### src/rtl/frame_buf_ring_pkg.sv
// Shared definitions for the frame_buf_ring slice: strobe polarities,
// writer/reader state encodings and the FSM debug struct.
package frame_buf_ring_pkg;

  // Strobe polarities. The word strobes are active-low and the flags are active-high.
  localparam logic ASSERT_L   = 1'b0;
  localparam logic DEASSERT_L = 1'b1;
  localparam logic ASSERT_H   = 1'b1;
  localparam logic DEASSERT_H = 1'b0;

  // Writer FSM states.
  typedef enum logic {
    W_IDLE = 1'b0,
    W_FILL = 1'b1
  } w_state_t;

  // Reader FSM states.
  typedef enum logic {
    R_IDLE = 1'b0,
    R_READ = 1'b1
  } r_state_t;

  // Both FSM states, exported on the debug port.
  typedef struct packed {
    w_state_t w_state;
    r_state_t r_state;
  } fsm_dbg_t;

endpackage

### src/rtl/frame_buf_ring_mem.sv
// Simple dual-port frame memory: one write port and one registered read port
// with 1-cycle latency. The array itself is never reset. Only the read data
// and valid registers are cleared.
module frame_buf_ring_mem #(
  parameter int DATA_WIDTH = 32,
  parameter int ADDR_WIDTH = 4,
  parameter int DEPTH      = 16
) (
  input  logic                  clk,
  input  logic                  reset,
  input  logic                  we,
  input  logic [ADDR_WIDTH-1:0] waddr,
  input  logic [DATA_WIDTH-1:0] wdata,
  input  logic                  re,
  input  logic [ADDR_WIDTH-1:0] raddr,
  output logic [DATA_WIDTH-1:0] rdata,
  output logic                  rvalid
);

  logic [DATA_WIDTH-1:0] mem [DEPTH];

  // Write port: store one word per enabled cycle.
  always_ff @(posedge clk) begin
    if (we) begin
      mem[waddr] <= wdata;
    end
  end

  // Read port: register the word one cycle after issue. rdata holds its value while idle.
  always_ff @(posedge clk) begin
    if (reset) begin
      rdata  <= '0;
      rvalid <= 1'b0;
    end else begin
      rvalid <= re;
      if (re) begin
        rdata <= mem[raddr];
      end
    end
  end

endmodule

### src/rtl/frame_buf_ring.sv
// frame_buf_ring: ring of NUM_BUFS frame slots between a producer and a
// consumer in one clock domain. The writer fills slot wr_idx while the reader
// drains the oldest completed slot rd_idx, so frames leave in arrival order.
// The optional dropped-frame counter is enabled by defining FRAME_BUF_RING_STATS_EN.
//
// Handshake: wr_en_in and rd_en_in are active-low strobes with no back-pressure.
// Each low cycle moves exactly one word, and there is no ready signal.
// A write strobe is accepted or discarded in the same cycle, and a discard is
// flagged on wr_drop in the next cycle.
// A read strobe issues a word only while a read is in progress or rd_rdy is high.
// Each issued word appears on data_out with rd_data_valid one cycle later.
module frame_buf_ring
  import frame_buf_ring_pkg::*;
#(
  parameter int DATA_WIDTH    = 32,
  parameter int ADDR_WIDTH    = 3,
  parameter int NUM_BUFS      = 2,
  parameter int BUF_IDX_WIDTH = 1,
  parameter int CNT_WIDTH     = 2
) (
  input  logic                  clk,
  input  logic                  reset,
  input  logic                  wr_en_in,
  input  logic                  wr_sof,
  input  logic [DATA_WIDTH-1:0] data_in,
  input  logic                  rd_en_in,
  output logic [DATA_WIDTH-1:0] data_out,
  output logic                  rd_data_valid,
  output logic                  rd_eof,
  output logic                  rd_rdy,
  output logic [CNT_WIDTH-1:0]  frame_cnt,
  output logic                  wr_full,
  output logic                  wr_drop,
  output logic                  wr_err,
  output logic [15:0]           drop_cnt,
  output fsm_dbg_t              dbg
);

  localparam int FRAME_WORDS = 1 << ADDR_WIDTH;
  localparam int PHYS_WIDTH  = BUF_IDX_WIDTH + ADDR_WIDTH;
  localparam int MEM_DEPTH   = NUM_BUFS * FRAME_WORDS;
  localparam logic [ADDR_WIDTH-1:0]    LAST_WORD = ADDR_WIDTH'(FRAME_WORDS - 1);
  localparam logic [BUF_IDX_WIDTH-1:0] LAST_IDX  = BUF_IDX_WIDTH'(NUM_BUFS - 1);
  localparam logic [CNT_WIDTH-1:0]     CNT_FULL  = CNT_WIDTH'(NUM_BUFS);

  w_state_t                 w_state;
  r_state_t                 r_state;
  logic [BUF_IDX_WIDTH-1:0] wr_idx;
  logic [BUF_IDX_WIDTH-1:0] rd_idx;
  logic [ADDR_WIDTH-1:0]    w_addr;
  logic [ADDR_WIDTH-1:0]    r_addr;

  logic                     wr_strobe;
  logic                     rd_strobe;
  logic                     mem_we;
  logic [PHYS_WIDTH-1:0]    mem_waddr;
  logic                     mem_re;
  logic [PHYS_WIDTH-1:0]    mem_raddr;
  logic                     frame_done;
  logic                     frame_release;
  logic                     drop_word;
  logic                     sof_err;
  logic                     reading;

  // Slot indices wrap explicitly, because NUM_BUFS need not be a power of two.
  function automatic logic [BUF_IDX_WIDTH-1:0] next_idx(input logic [BUF_IDX_WIDTH-1:0] idx);
    return (idx == LAST_IDX) ? '0 : idx + BUF_IDX_WIDTH'(1);
  endfunction

  // During reset the strobes are masked, so the memory is not touched.
  assign wr_strobe = (wr_en_in == ASSERT_L) && (reset == DEASSERT_H);
  assign rd_strobe = (rd_en_in == ASSERT_L) && (reset == DEASSERT_H);

  // wr_full comes from the registered count.
  // A slot released this cycle therefore becomes writable in the next cycle.
  assign wr_full = (frame_cnt == CNT_FULL);
  assign reading = (r_state == R_READ);
  // A frame being drained does not count as an unread frame.
  assign rd_rdy  = (frame_cnt > {{(CNT_WIDTH-1){1'b0}}, reading});
  assign dbg     = '{w_state: w_state, r_state: r_state};

  // Writer decode: decide whether to write, discard or restart, and whether this word completes a frame.
  always_comb begin
    mem_we     = 1'b0;
    mem_waddr  = {wr_idx, {ADDR_WIDTH{1'b0}}};
    frame_done = 1'b0;
    drop_word  = 1'b0;
    sof_err    = 1'b0;
    if (wr_strobe) begin
      unique case (w_state)
        W_IDLE: begin
          // Only an sof word with a free slot opens a frame. Every other word is discarded.
          if ((wr_sof == ASSERT_H) && !wr_full) begin
            mem_we = 1'b1;
          end else begin
            drop_word = 1'b1;
          end
        end
        W_FILL: begin
          mem_we = 1'b1;
          if (wr_sof == ASSERT_H) begin
            // An sof received mid-frame restarts the same slot at word 0.
            sof_err = 1'b1;
          end else begin
            mem_waddr  = {wr_idx, w_addr};
            frame_done = (w_addr == LAST_WORD);
          end
        end
        default: ;
      endcase
    end
  end

  // Reader decode: issue a word while a read is in progress, or start a new frame when one is ready.
  always_comb begin
    mem_re        = rd_strobe && (reading || rd_rdy);
    mem_raddr     = {rd_idx, reading ? r_addr : {ADDR_WIDTH{1'b0}}};
    frame_release = mem_re && reading && (r_addr == LAST_WORD);
  end

  // Writer FSM, slot index and registered write-side pulses.
  always_ff @(posedge clk) begin
    if (reset) begin
      w_state <= W_IDLE;
      w_addr  <= '0;
      wr_idx  <= '0;
      wr_drop <= 1'b0;
      wr_err  <= 1'b0;
    end else begin
      wr_drop <= drop_word;
      wr_err  <= sof_err;
      if (wr_strobe) begin
        unique case (w_state)
          W_IDLE: begin
            if (mem_we) begin
              w_state <= W_FILL;
              w_addr  <= ADDR_WIDTH'(1);
            end
          end
          W_FILL: begin
            if (wr_sof == ASSERT_H) begin
              w_addr <= ADDR_WIDTH'(1);
            end else if (frame_done) begin
              w_state <= W_IDLE;
              w_addr  <= '0;
              wr_idx  <= next_idx(wr_idx);
            end else begin
              w_addr <= w_addr + ADDR_WIDTH'(1);
            end
          end
          default: ;
        endcase
      end
    end
  end

  // Reader FSM, slot index and end-of-frame flag aligned with the read data.
  always_ff @(posedge clk) begin
    if (reset) begin
      r_state <= R_IDLE;
      r_addr  <= '0;
      rd_idx  <= '0;
      rd_eof  <= 1'b0;
    end else begin
      rd_eof <= frame_release;
      if (mem_re) begin
        unique case (r_state)
          R_IDLE: begin
            r_state <= R_READ;
            r_addr  <= ADDR_WIDTH'(1);
          end
          R_READ: begin
            if (frame_release) begin
              r_state <= R_IDLE;
              r_addr  <= '0;
              rd_idx  <= next_idx(rd_idx);
            end else begin
              r_addr <= r_addr + ADDR_WIDTH'(1);
            end
          end
          default: ;
        endcase
      end
    end
  end

  // Completed-frame count. When a frame completes and a slot is released in the same cycle, the count is unchanged.
  always_ff @(posedge clk) begin
    if (reset) begin
      frame_cnt <= '0;
    end else begin
      unique case ({frame_done, frame_release})
        2'b10:   frame_cnt <= frame_cnt + CNT_WIDTH'(1);
        2'b01:   frame_cnt <= frame_cnt - CNT_WIDTH'(1);
        default: ;
      endcase
    end
  end

`ifdef FRAME_BUF_RING_STATS_EN
  logic        drop_sof;
  logic [15:0] drop_cnt_q;

  // A dropped frame is counted once, on its discarded sof word.
  assign drop_sof = wr_strobe && (w_state == W_IDLE) && (wr_sof == ASSERT_H) && wr_full;

  // Saturating dropped-frame counter.
  always_ff @(posedge clk) begin
    if (reset) begin
      drop_cnt_q <= '0;
    end else if (drop_sof && (drop_cnt_q != 16'hFFFF)) begin
      drop_cnt_q <= drop_cnt_q + 16'd1;
    end
  end

  assign drop_cnt = drop_cnt_q;
`else
  assign drop_cnt = '0;
`endif

  frame_buf_ring_mem #(
    .DATA_WIDTH (DATA_WIDTH),
    .ADDR_WIDTH (PHYS_WIDTH),
    .DEPTH      (MEM_DEPTH)
  ) u_mem (
    .clk    (clk),
    .reset  (reset),
    .we     (mem_we),
    .waddr  (mem_waddr),
    .wdata  (data_in),
    .re     (mem_re),
    .raddr  (mem_raddr),
    .rdata  (data_out),
    .rvalid (rd_data_valid)
  );

endmodule

### config.mk
export PLATFORM = asap7
export DESIGN_NAME = frame_buf_ring
export DESIGN_NICKNAME = d
export VERILOG_FILES = /design/src/rtl/frame_buf_ring_pkg.sv /design/src/rtl/frame_buf_ring_mem.sv /design/src/rtl/frame_buf_ring.sv
export SDC_FILE = /design/constraint.sdc
export NUM_CORES = 1
export LEC_CHECK = 0
export BUFFER_PORTS_ARGS = -buffer_cell BUFx2_ASAP7_75t_R
export CAP_MARGIN = 20
export CORE_MARGIN = 1
export CORE_UTILIZATION = 47
export CORNER = BC
export CTS_BUF_LIST = BUFx8_ASAP7_75t_R
export DETAILED_ROUTE_END_ITERATION = 10
export GPL_TIMING_DRIVEN = 0
export PLACE_DENSITY = 0.65
export SLEW_MARGIN = 5
export SYNTH_ARGS = -nofsm -noshare
export SYNTH_HDL_FRONTEND = slang
export SYNTH_SLANG_ARGS = --single-unit
### constraint.sdc
# times in ps, capacitances in fF
create_clock -name clk -period 370 [get_ports clk]
set_input_delay 37 -clock clk [delete_from_list [all_inputs] [get_ports clk]]
set_output_delay 37 -clock clk [all_outputs]
set_load 2 [all_outputs]
==> results.toml, run 1 <==
[timing]
post-route-period-util = 0.8357
grt_setup_unrepaired = "no"
worstMarginPinSlew_ps = 99.23
whs_ps = 3.533
slew_viol_final = 0
slew_headroom = 0.6899
final-hold-violation-count = 0
setup_viol = 0
fin_setup_tns_ps = 0
finClkSkew_ps = 6.136
min_period_ps = 309.2
clock.fmax_mhz = 3234

[clocking]
ctsHtreeMaxLevel = 3
cts_setup_buffers = 0
cts_tree = "done"
root_buffer = "BUFx8"
clkTransAtPathRegs_ps = 12
insertion_delay_ps = 71
cts_buffer_depth = 3
numCtsBuffers = 67
cts_sinks = 560

[global_route]
grt_usage = 0.1385
grt_pass1_vias = 25240
overflow = 0
grt_pass1_wl_mm = 15.59
grt_max_degree = 12

[detailed_routing]
routed_wl_mm = 10.97
vias_per_cell = 8.329
drc = 0
vias = 28890
dr.first_iter.drc_count = 499
dr.pass1.iters = 5
final_antenna_net_count = 0
avgRoutedWirePerCell_um = 3.163

[floorplan]
die_area_um2 = 930.3
die_y_um = 30.50
start_util = 0.4732
io_pins = 95
core_um2 = 806.8
fp.dieW_um = 30.50
rows = 105

[setup_path]
path_buf_inv = 6
path_delay_family = "buffers and inverters"
criticalPathCategory = "reg2out"
regToRegSetupSlack_ps = 75
crit_slowest_cell = "DFFHQNx1"
critPathMaxFanout = 10
crit_chain = "BUFx2 -> BUFx2 -> BUFx2 -> INVx1 -> BUFx2 -> BUFx2"
cpPeakStageDelay_ps = 41
required_ps = 333
path_common_cell = "BUFx2"
endpoint_kind = "primary output"
start_kind = "flop"
cp.arrival_ps = 272

[placement]
dp.cells = 3310
routabilityCongestion = 0.6281
io_buffers = 77
dp_hpwl_mm = 8.143

[outcome]
status = "completed"

[final_layout]
finalNonFillerCells = 3469
syn2layout_area_growth_pct = 8.852
nNetsFinal = 3203
drive_gt1_frac = 0.3509
fill_cells = 4166
multiInputGateArea_um2 = 185.0
n_antenna_cell = 0
seq_area_um2 = 163.3

[logic_synthesis]
yosys.cell_count.top_type = "DFFHQNx1"
synth_area_um2 = 381.8
netlist_instances = 2955
synth_area_leaders = "DFFHQNx1, OA21x2, NAND2x1"
ys_seq_elements = 560
yosysWarnings = 1
synth.top_cell.area_share = 0.4277
yosysTopAreaCell = "DFFHQNx1"
synth-main-ff-cell = "DFFHQNx1"
synth_common_cells = "DFFHQNx1, NAND2x1, OA21x2"
avgSynthCellArea_um2 = 0.1292
yosysUniqueCellTypes = 34
async_flop_share = 0
ys_seq_area_frac = 0.4277

[flow_run]
drv_cap = 0

[pwr]
power.density_mw_per_mm2 = 10940
p_leak_nw = 299.9
ir_drop_mv = 3.289
total_power_mw = 4.547

[hold_path]
hold_class = "in2reg"
==> placed cells by master, fill, tap and decap left out <==
cell | netlist | routed
AOI21x1 | 25 | 25
NOR3x1 | 1 | 1
OA21x2 | 351 | 351
OA211x2 | 107 | 107
NAND2x2 | 3 | 3
AND4x1 | 3 | 3
DFFHQNx1 | 560 | 560
BUFx12f | 5 | 5
NAND2x1 | 359 | 359
CKINVDCx5p33 | 0 | 1
AND3x1 | 160 | 160
AO21x2 | 40 | 40
AO21x1 | 236 | 236
TIELOx1 | 1 | 16
AO211x2 | 1 | 1
INVx1 | 240 | 262
AND2x2 | 39 | 39
OA31x2 | 8 | 8
AOI211x1 | 32 | 32
NAND3x1 | 2 | 2
INVx2 | 0 | 1
XNOR2x2 | 3 | 3
OR4x1 | 2 | 2
OAI22x1 | 10 | 10
BUFx3 | 9 | 9
NOR2x1 | 109 | 109
OAI21x1 | 129 | 129
OR2x2 | 60 | 60
AO32x1 | 24 | 24
OR3x1 | 93 | 93
BUFx6f | 2 | 2
BUFx2 | 282 | 409
OR5x1 | 1 | 1
OR5x2 | 1 | 1
BUFx8 | 0 | 85
AO221x1 | 56 | 56
AO22x1 | 1 | 1
==> timing repair <==
item                                   4_1_cts  5_1_grt
endpoints found under the hold margin      182        0
resized for setup                            0        0
hold buffers                                50        0
==> power by group <==
part / switching [mW] / leakage, nW / internal, mW
logic: 0.135 / 210 / 0.154
clock network: 0.829 / 13.4 / 1.05
registers: 0.0307 / 76.7 / 2.35
==> worst reg2reg max path, stage by stage (launching register included) <==
cell	delay, ps
DFFHQNx1	40
BUFx2	24
BUFx2	31
AND3x1	26
OR3x1	42
INVx1	44
BUFx2	39
AO21x1	18
OA31x2	21
==> cell type report <==
| cell class | count | share of cell area |
|---|---|---|
| multi-input cells | 1856 | 0.4452 |
| repair buffers | 127 | 0.02228 |
| tie cells | 16 | 0.001684 |
| flip-flops and latches | 560 | 0.3929 |
| clock buffers | 85 | 0.03578 |
| well taps | 263 | 0.01845 |
| plain buffers | 298 | 0.05522 |
| clock inverters | 24 | 0.003228 |
| inverters | 240 | 0.02526 |
==> cell families after synthesis <==
logic type | synth area share
DFF | 0.4277
buffers and inverters | 0.08760
and+or+nand+nor | 0.1923
other | 0.0001146
AOI/OAI and AO/OA | 0.2911
xor gates and xnor gates | 0.001260
==> routing by layer <==
| metal | global-route usage | part of all wire | wire, um |
|---|---|---|---|
| M2 | 0.3336 | 0.38 | 4132 |
| M3 | 0.2730 | 0.47 | 5110 |
| M4 | 0.03220 | 0.12 | 1293 |
| M5 | 0.03740 | 0.039 | 430 |
| M6 | 0 | 0.00027 | 3 |
| M7 | 0 | 0 | 0 |
==> through the flow <==
| step | utilization | instance area, um2 | setup slack (ps) |
|---|---|---|---|
| floorplan | - | 382.5 | 144.4 |
| global placement | 0.4905 | 395.7 | 83.08 |
| detailed placement | 0.4905 | 395.7 | 83.28 |
| CTS | 0.5151 | 415.6 | 63.43 |
| global route | 0.5151 | 415.6 | 53.79 |
| finish | 0.5151 | 415.6 | 60.78 |
==> registers in the layout (all words and copies together), names as in the netlist <==
signal	count
w_state	1
rd_idx	1
frame_cnt	2
wr_drop	1
wr_idx	1
u_mem.mem	512
w_addr	3
wr_err	1
u_mem.rdata	32
r_addr	3
r_state	1
u_mem.rvalid	1
rd_eof	1
==> worst paths after layout <==
| check | from | end | cells past startpoint |
|---|---|---|---|
| hold reg to reg | u_mem.mem[15][12] | u_mem.mem[15][12] | 2 |
| setup / recovery | r_state | dbg[0] | 6 |
| setup reg to reg | r_state | u_mem.rdata[18] | 8 |
| hold / removal | rd_en_in | r_addr[0] | 3 |
No activity file was read; power rests on OpenSTA's default activity.
==> inputs of run 2 (changes only) <==
==> constraint.sdc (replaced) <==
# times in ps, capacitances in fF
create_clock -name clk -period 320 [get_ports clk]
set_input_delay 32 -clock clk [delete_from_list [all_inputs] [get_ports clk]]
set_output_delay 32 -clock clk [all_outputs]
set_load 2 [all_outputs]
==> run 2 against run 1 <==
Worst setup slack worse by 44 ps. First-iteration DRC count is 15% higher. Clock power is 15% higher. Global-route usage is 0.36 points higher. Utilization is 0.21 points higher. Critical path type unchanged. Die area stayed put. Register-to-register slack worse by 51 ps. Highest routed layer unchanged. Via count is 0.85% higher. Cell count is 0.66% higher. Total power is 16% higher. Critical path depth stayed put. Clock skew is 0.61 ps lower.
==> results.toml, run 2 (synthesis results as in run 1) <==
[outcome]
status = "completed"

[global_route]
grt_pass1_wl_mm = 15.89
grt_pass1_vias = 25280
grt_max_degree = 12
grt_usage = 0.1421
overflow = 0

[final_layout]
n_antenna_cell = 0
nNetsFinal = 3226
utilization = 0.5172
syn2layout_area_growth_pct = 9.291
regMostFlops = "u_mem.mem"
final_cell_mix = "DFFHQNx1, BUFx2, NAND2x1, OA21x2, INVx1"
final_common_cell = "DFFHQNx1"
reg.largest.list = "u_mem.mem x512, u_mem.rdata x32"
drive_gt1_frac = 0.3555
largest_reg_flops = 512

[setup_path]
cp.arrival_ps = 271
endpoint_kind = "primary output"
criticalPathCategory = "reg2out"
regToRegSetupSlack_ps = 24
required_ps = 288
start_kind = "flop"
critPathMaxFanout = 10

[clocking]
cts_sinks = 560
clkTransAtPathRegs_ps = 13
cts_resized = 0
numCtsBuffers = 67
hold_buffers = 73
cts_tree = "done"
cts_buffer_depth = 3
cts_setup_buffers = 0
ctsHtreeMaxLevel = 3
insertion_delay_ps = 69
root_buffer = "BUFx8"

[timing]
finClkSkew_ps = 5.521
post-route-period-util = 0.9481
whs_ps = 4.905
setup_viol = 0
final-hold-violation-count = 0
grt_setup_unrepaired = "no"
slew_viol_final = 0
slew_headroom = 0.7033
clock.fmax_mhz = 3296
worstMarginPinSlew_ps = 94.96
min_period_ps = 303.4
fin_setup_tns_ps = 0

[hold_path]
hold_class = "in2reg"

[pwr]
p_leak_nw = 301.0
power.density_mw_per_mm2 = 12620
ir_drop_mv = 3.817

[floorplan]
start_util = 0.4732
io_pins = 95
fp.dieW_um = 30.50
rows = 105
die_y_um = 30.50
die_area_um2 = 930.3
core_um2 = 806.8

[detailed_routing]
wl_m3_mm = 5.306
final_antenna_net_count = 0
wl_m4_mm = 1.319
drc = 0
routedLengthm2_mm = 4.140
top_layer_used = "M6"
vias_per_cell = 8.344
dr.first_iter.drc_count = 574
vias = 29140
dr.pass1.iters = 6
avgRoutedWirePerCell_um = 3.223
routed_wl_mm = 11.25

[placement]
dp_hpwl_mm = 8.143
io_buffers = 77
routabilityCongestion = 0.6281

[flow_run]
drv_cap = 0
[run 2: cell count changes in the layout (fill, tap and decap cells not counted), sizes merged]
cell / previous run / this run
BUF: 510 / 533
[run 2: metrics by stage]
stage	power (mW)	worst slack [ps]	instance area (um2)	std cells
2_1_floorplan	3.083	94.79	382.5	2970
4_1_cts	5.266	18.43	417.3	3492
6_report	5.267	16.60	417.3	3492
3_3_place_gp	3.151	33.08	395.7	3310
3_5_place_dp	3.154	33.28	395.7	3310
5_1_grt	5.367	8.794	417.3	3492
[run 2: area by class of cell]
type                            instances  area [um2]
Tie cell                               16      0.6998
Inverter                              240       10.50
Buffer                                298       22.95
Fill cell                            4161       389.5
Timing Repair Buffer                  150       10.94
Clock buffer                           85       14.87
Multi-Input combinational cell       1856       185.0
Clock inverter                         24       1.341
Tap cell                              263       7.669
Sequential cell                       560       163.3
[run 2: worst paths after layout]
| check | start | endpoint | cells after the start |
|---|---|---|---|
| setup reg to reg | r_state | u_mem.rdata[18] | 8 |
| hold / removal | data_in[31] | u_mem.mem[3][31] | 3 |
| hold reg to reg | u_mem.mem[15][12] | u_mem.mem[15][12] | 2 |
| setup / recovery | r_state | dbg[0] | 6 |
[run 2: power by group]
part | total, mW | internal (mW) | switching, mW
registers | 2.75 | 2.72 | 0.0355
clock network | 2.17 | 1.21 | 0.958
logic | 0.345 | 0.183 | 0.162
total | 5.27 | 4.11 | 1.16
[run 2: worst max-delay path, cell delays in order, from the launching register on]
cell,delay (ps)
DFFHQNx1,41
BUFx2,22
BUFx2,27
BUFx2,38
INVx1,24
BUFx2,20
BUFx2,15
[run 2: per-layer routing]
layer,global-route usage,vias up
M4,0.03162,286
M5,0.04059,10
M1,-,10430
M6,0,0
M7,0,-
M2,0.3360,16130
M3,0.2848,2289
==> inputs of run 3 (changes only) <==
==> constraint.sdc (replaced) <==
# times in ps, capacitances in fF
create_clock -name clk -period 360 [get_ports clk]
set_input_delay 36 -clock clk [delete_from_list [all_inputs] [get_ports clk]]
set_output_delay 36 -clock clk [all_outputs]
set_load 2 [all_outputs]
==> run 3 against run 2 <==
Hold slack got worse by 0.47 ps. First-iteration DRC count decreased by 9.9%. Critical endpoint unchanged. Die area unchanged. Sequential cell count unchanged. Non-clock buffer count decreased by 5.
==> results.toml, run 3 (synthesis results as in run 1) <==
[final_layout]
final_common_cell = "DFFHQNx1"
utilization = 0.5168
final_cell_mix = "DFFHQNx1, BUFx2, NAND2x1, OA21x2, INVx1"
drive_gt1_frac = 0.3545
finalNonFillerCells = 3487
nNetsFinal = 3221
n_antenna_cell = 0
fill_cells = 4161
largest_reg_flops = 512
regMostFlops = "u_mem.mem"
syn2layout_area_growth_pct = 9.196
reg.largest.list = "u_mem.mem x512, u_mem.rdata x32"

[setup_path]
crit_chain = "BUFx2 -> BUFx2 -> BUFx2 -> INVx1 -> BUFx2 -> BUFx2"
endpoint_kind = "primary output"
crit_end = "dbg[0]"
crit_slowest_cell = "DFFHQNx1"
r2r_cells = 8
cpPeakStageDelay_ps = 41
path_common_cell = "BUFx2"
criticalPathCategory = "reg2out"
worstSetupStartpoint = "r_state"
rr_endpoint = "u_mem.rdata[18]"
required_ps = 324
critPathMaxFanout = 10
cp.arrival_ps = 270
rr_startpoint = "r_state"
start_kind = "flop"
regToRegSetupSlack_ps = 66

[clocking]
cts_buffer_depth = 3
clkTransAtPathRegs_ps = 12
root_buffer = "BUFx8"
cts_resized = 0
ctsHtreeMaxLevel = 3
cts_setup_buffers = 0
cts_sinks = 560
cts_tree = "done"
numCtsBuffers = 67
insertion_delay_ps = 70
hold_buffers = 68

[placement]
routabilityCongestion = 0.6281
dp_hpwl_mm = 8.143
io_buffers = 77
dp.cells = 3310

[pwr]
pwr-share-clk = 0.413
total_power_mw = 4.678
ir_drop_mv = 3.380
p_int_mw = 3.653
sequentialPowerShare = 0.523
swShare = 0.2190
p_comb_frac = 0.065
power.density_mw_per_mm2 = 11220
power.switching_mw = 1.024
p_leak_nw = 300.7

[floorplan]
die_y_um = 30.50
die_area_um2 = 930.3
rows = 105
io_pins = 95
fp.dieW_um = 30.50
core_um2 = 806.8
start_util = 0.4732

[detailed_routing]
drc = 0
vias_per_cell = 8.364
vias = 29170
dr.pass1.iters = 5
dr.first_iter.drc_count = 517
final_antenna_net_count = 0
routedLengthm2_mm = 4.143
routed_wl_mm = 11.03
wl_m3_mm = 5.139
avgRoutedWirePerCell_um = 3.163
wl_m4_mm = 1.302

[global_route]
grt_pass1_wl_mm = 15.66
grt_max_degree = 12
overflow = 0
grt_pass1_vias = 25310
grt_usage = 0.1392

[timing]
min_period_ps = 306.4
clock.fmax_mhz = 3263
finClkSkew_ps = 5.281
worstMarginPinSlew_ps = 98.51
whs_ps = 4.434
post-route-period-util = 0.8512
grt_setup_unrepaired = "no"
slew_headroom = 0.6922
fin_setup_tns_ps = 0
final-hold-violation-count = 0
slew_viol_final = 0
setup_viol = 0

[flow_run]
drv_cap = 0

[outcome]
status = "completed"

[hold_path]
whs_path_depth = 3
hold_class = "in2reg"
==> run 3: cell types whose count changed in the layout (fill, tap and decap cells not counted) <==
| cell | before | now |
|---|---|---|
| BUFx2 | 432 | 427 |
==> run 3: worst max-delay path, delay by kind of cell, from the launching register on <==
family / cells / cell delay, ps
buffers and inverters: 6 / 147
DFF: 1 / 41
==> run 3: power by group through the flow <==
stage / sequential [mW] / combinational, mW / clock, mW
floorplan: 2.52 / 0.224 / 0
global placement: 2.52 / 0.280 / 0
CTS: 2.45 / 0.300 / 1.93
finish: 2.45 / 0.302 / 1.93
detailed placement: 2.52 / 0.282 / 0
global route: 2.45 / 0.313 / 2.01
==> run 3: worst min-delay path by stage <==
stage	startpoint	to	slack, ps
final	data_in[4]	u_mem.mem[11][4]	4
after global routing	data_in[18]	u_mem.mem[6][18]	0.7
after CTS	data_in[18]	u_mem.mem[6][18]	0.002
after detailed placement	u_mem.mem[7][22]	u_mem.mem[7][22]	44
after global placement	u_mem.mem[7][29]	u_mem.mem[7][29]	44
after floorplan	wr_sof	wr_err	36
==> run 3: per-layer routing <==
| layer | up-vias | part of all wire | track usage |
|---|---|---|---|
| M7 | - | 0 | 0 |
| M6 | 0 | 0.00045 | 0 |
| M5 | 4 | 0.040 | 0.03839 |
| M4 | 254 | 0.12 | 0.03212 |
| M3 | 2267 | 0.47 | 0.2745 |
| M2 | 16220 | 0.38 | 0.3350 |
| M1 | 10420 | - | - |
==> run 3: final cells by class <==
class / instances / area [um2] / area share
well taps: 263 / 7.669 / 0.01839
flip-flops and latches: 560 / 163.3 / 0.3917
multi-input cells: 1856 / 185.0 / 0.4438
tie cells: 16 / 0.6998 / 0.001679
clock inverters: 24 / 1.341 / 0.003217
inverters: 240 / 10.50 / 0.02518
repair buffers: 145 / 10.57 / 0.02535
plain buffers: 298 / 22.95 / 0.05504
clock buffers: 85 / 14.87 / 0.03567
==> run 3: stage by stage <==
step           worst slack, ps  instance area, um2
2_1_floorplan            134.8               382.5
3_3_place_gp             73.08               395.7
3_5_place_dp             73.28               395.7
4_1_cts                  54.43               416.9
5_1_grt                  44.79               416.9
6_report                 53.58               416.9
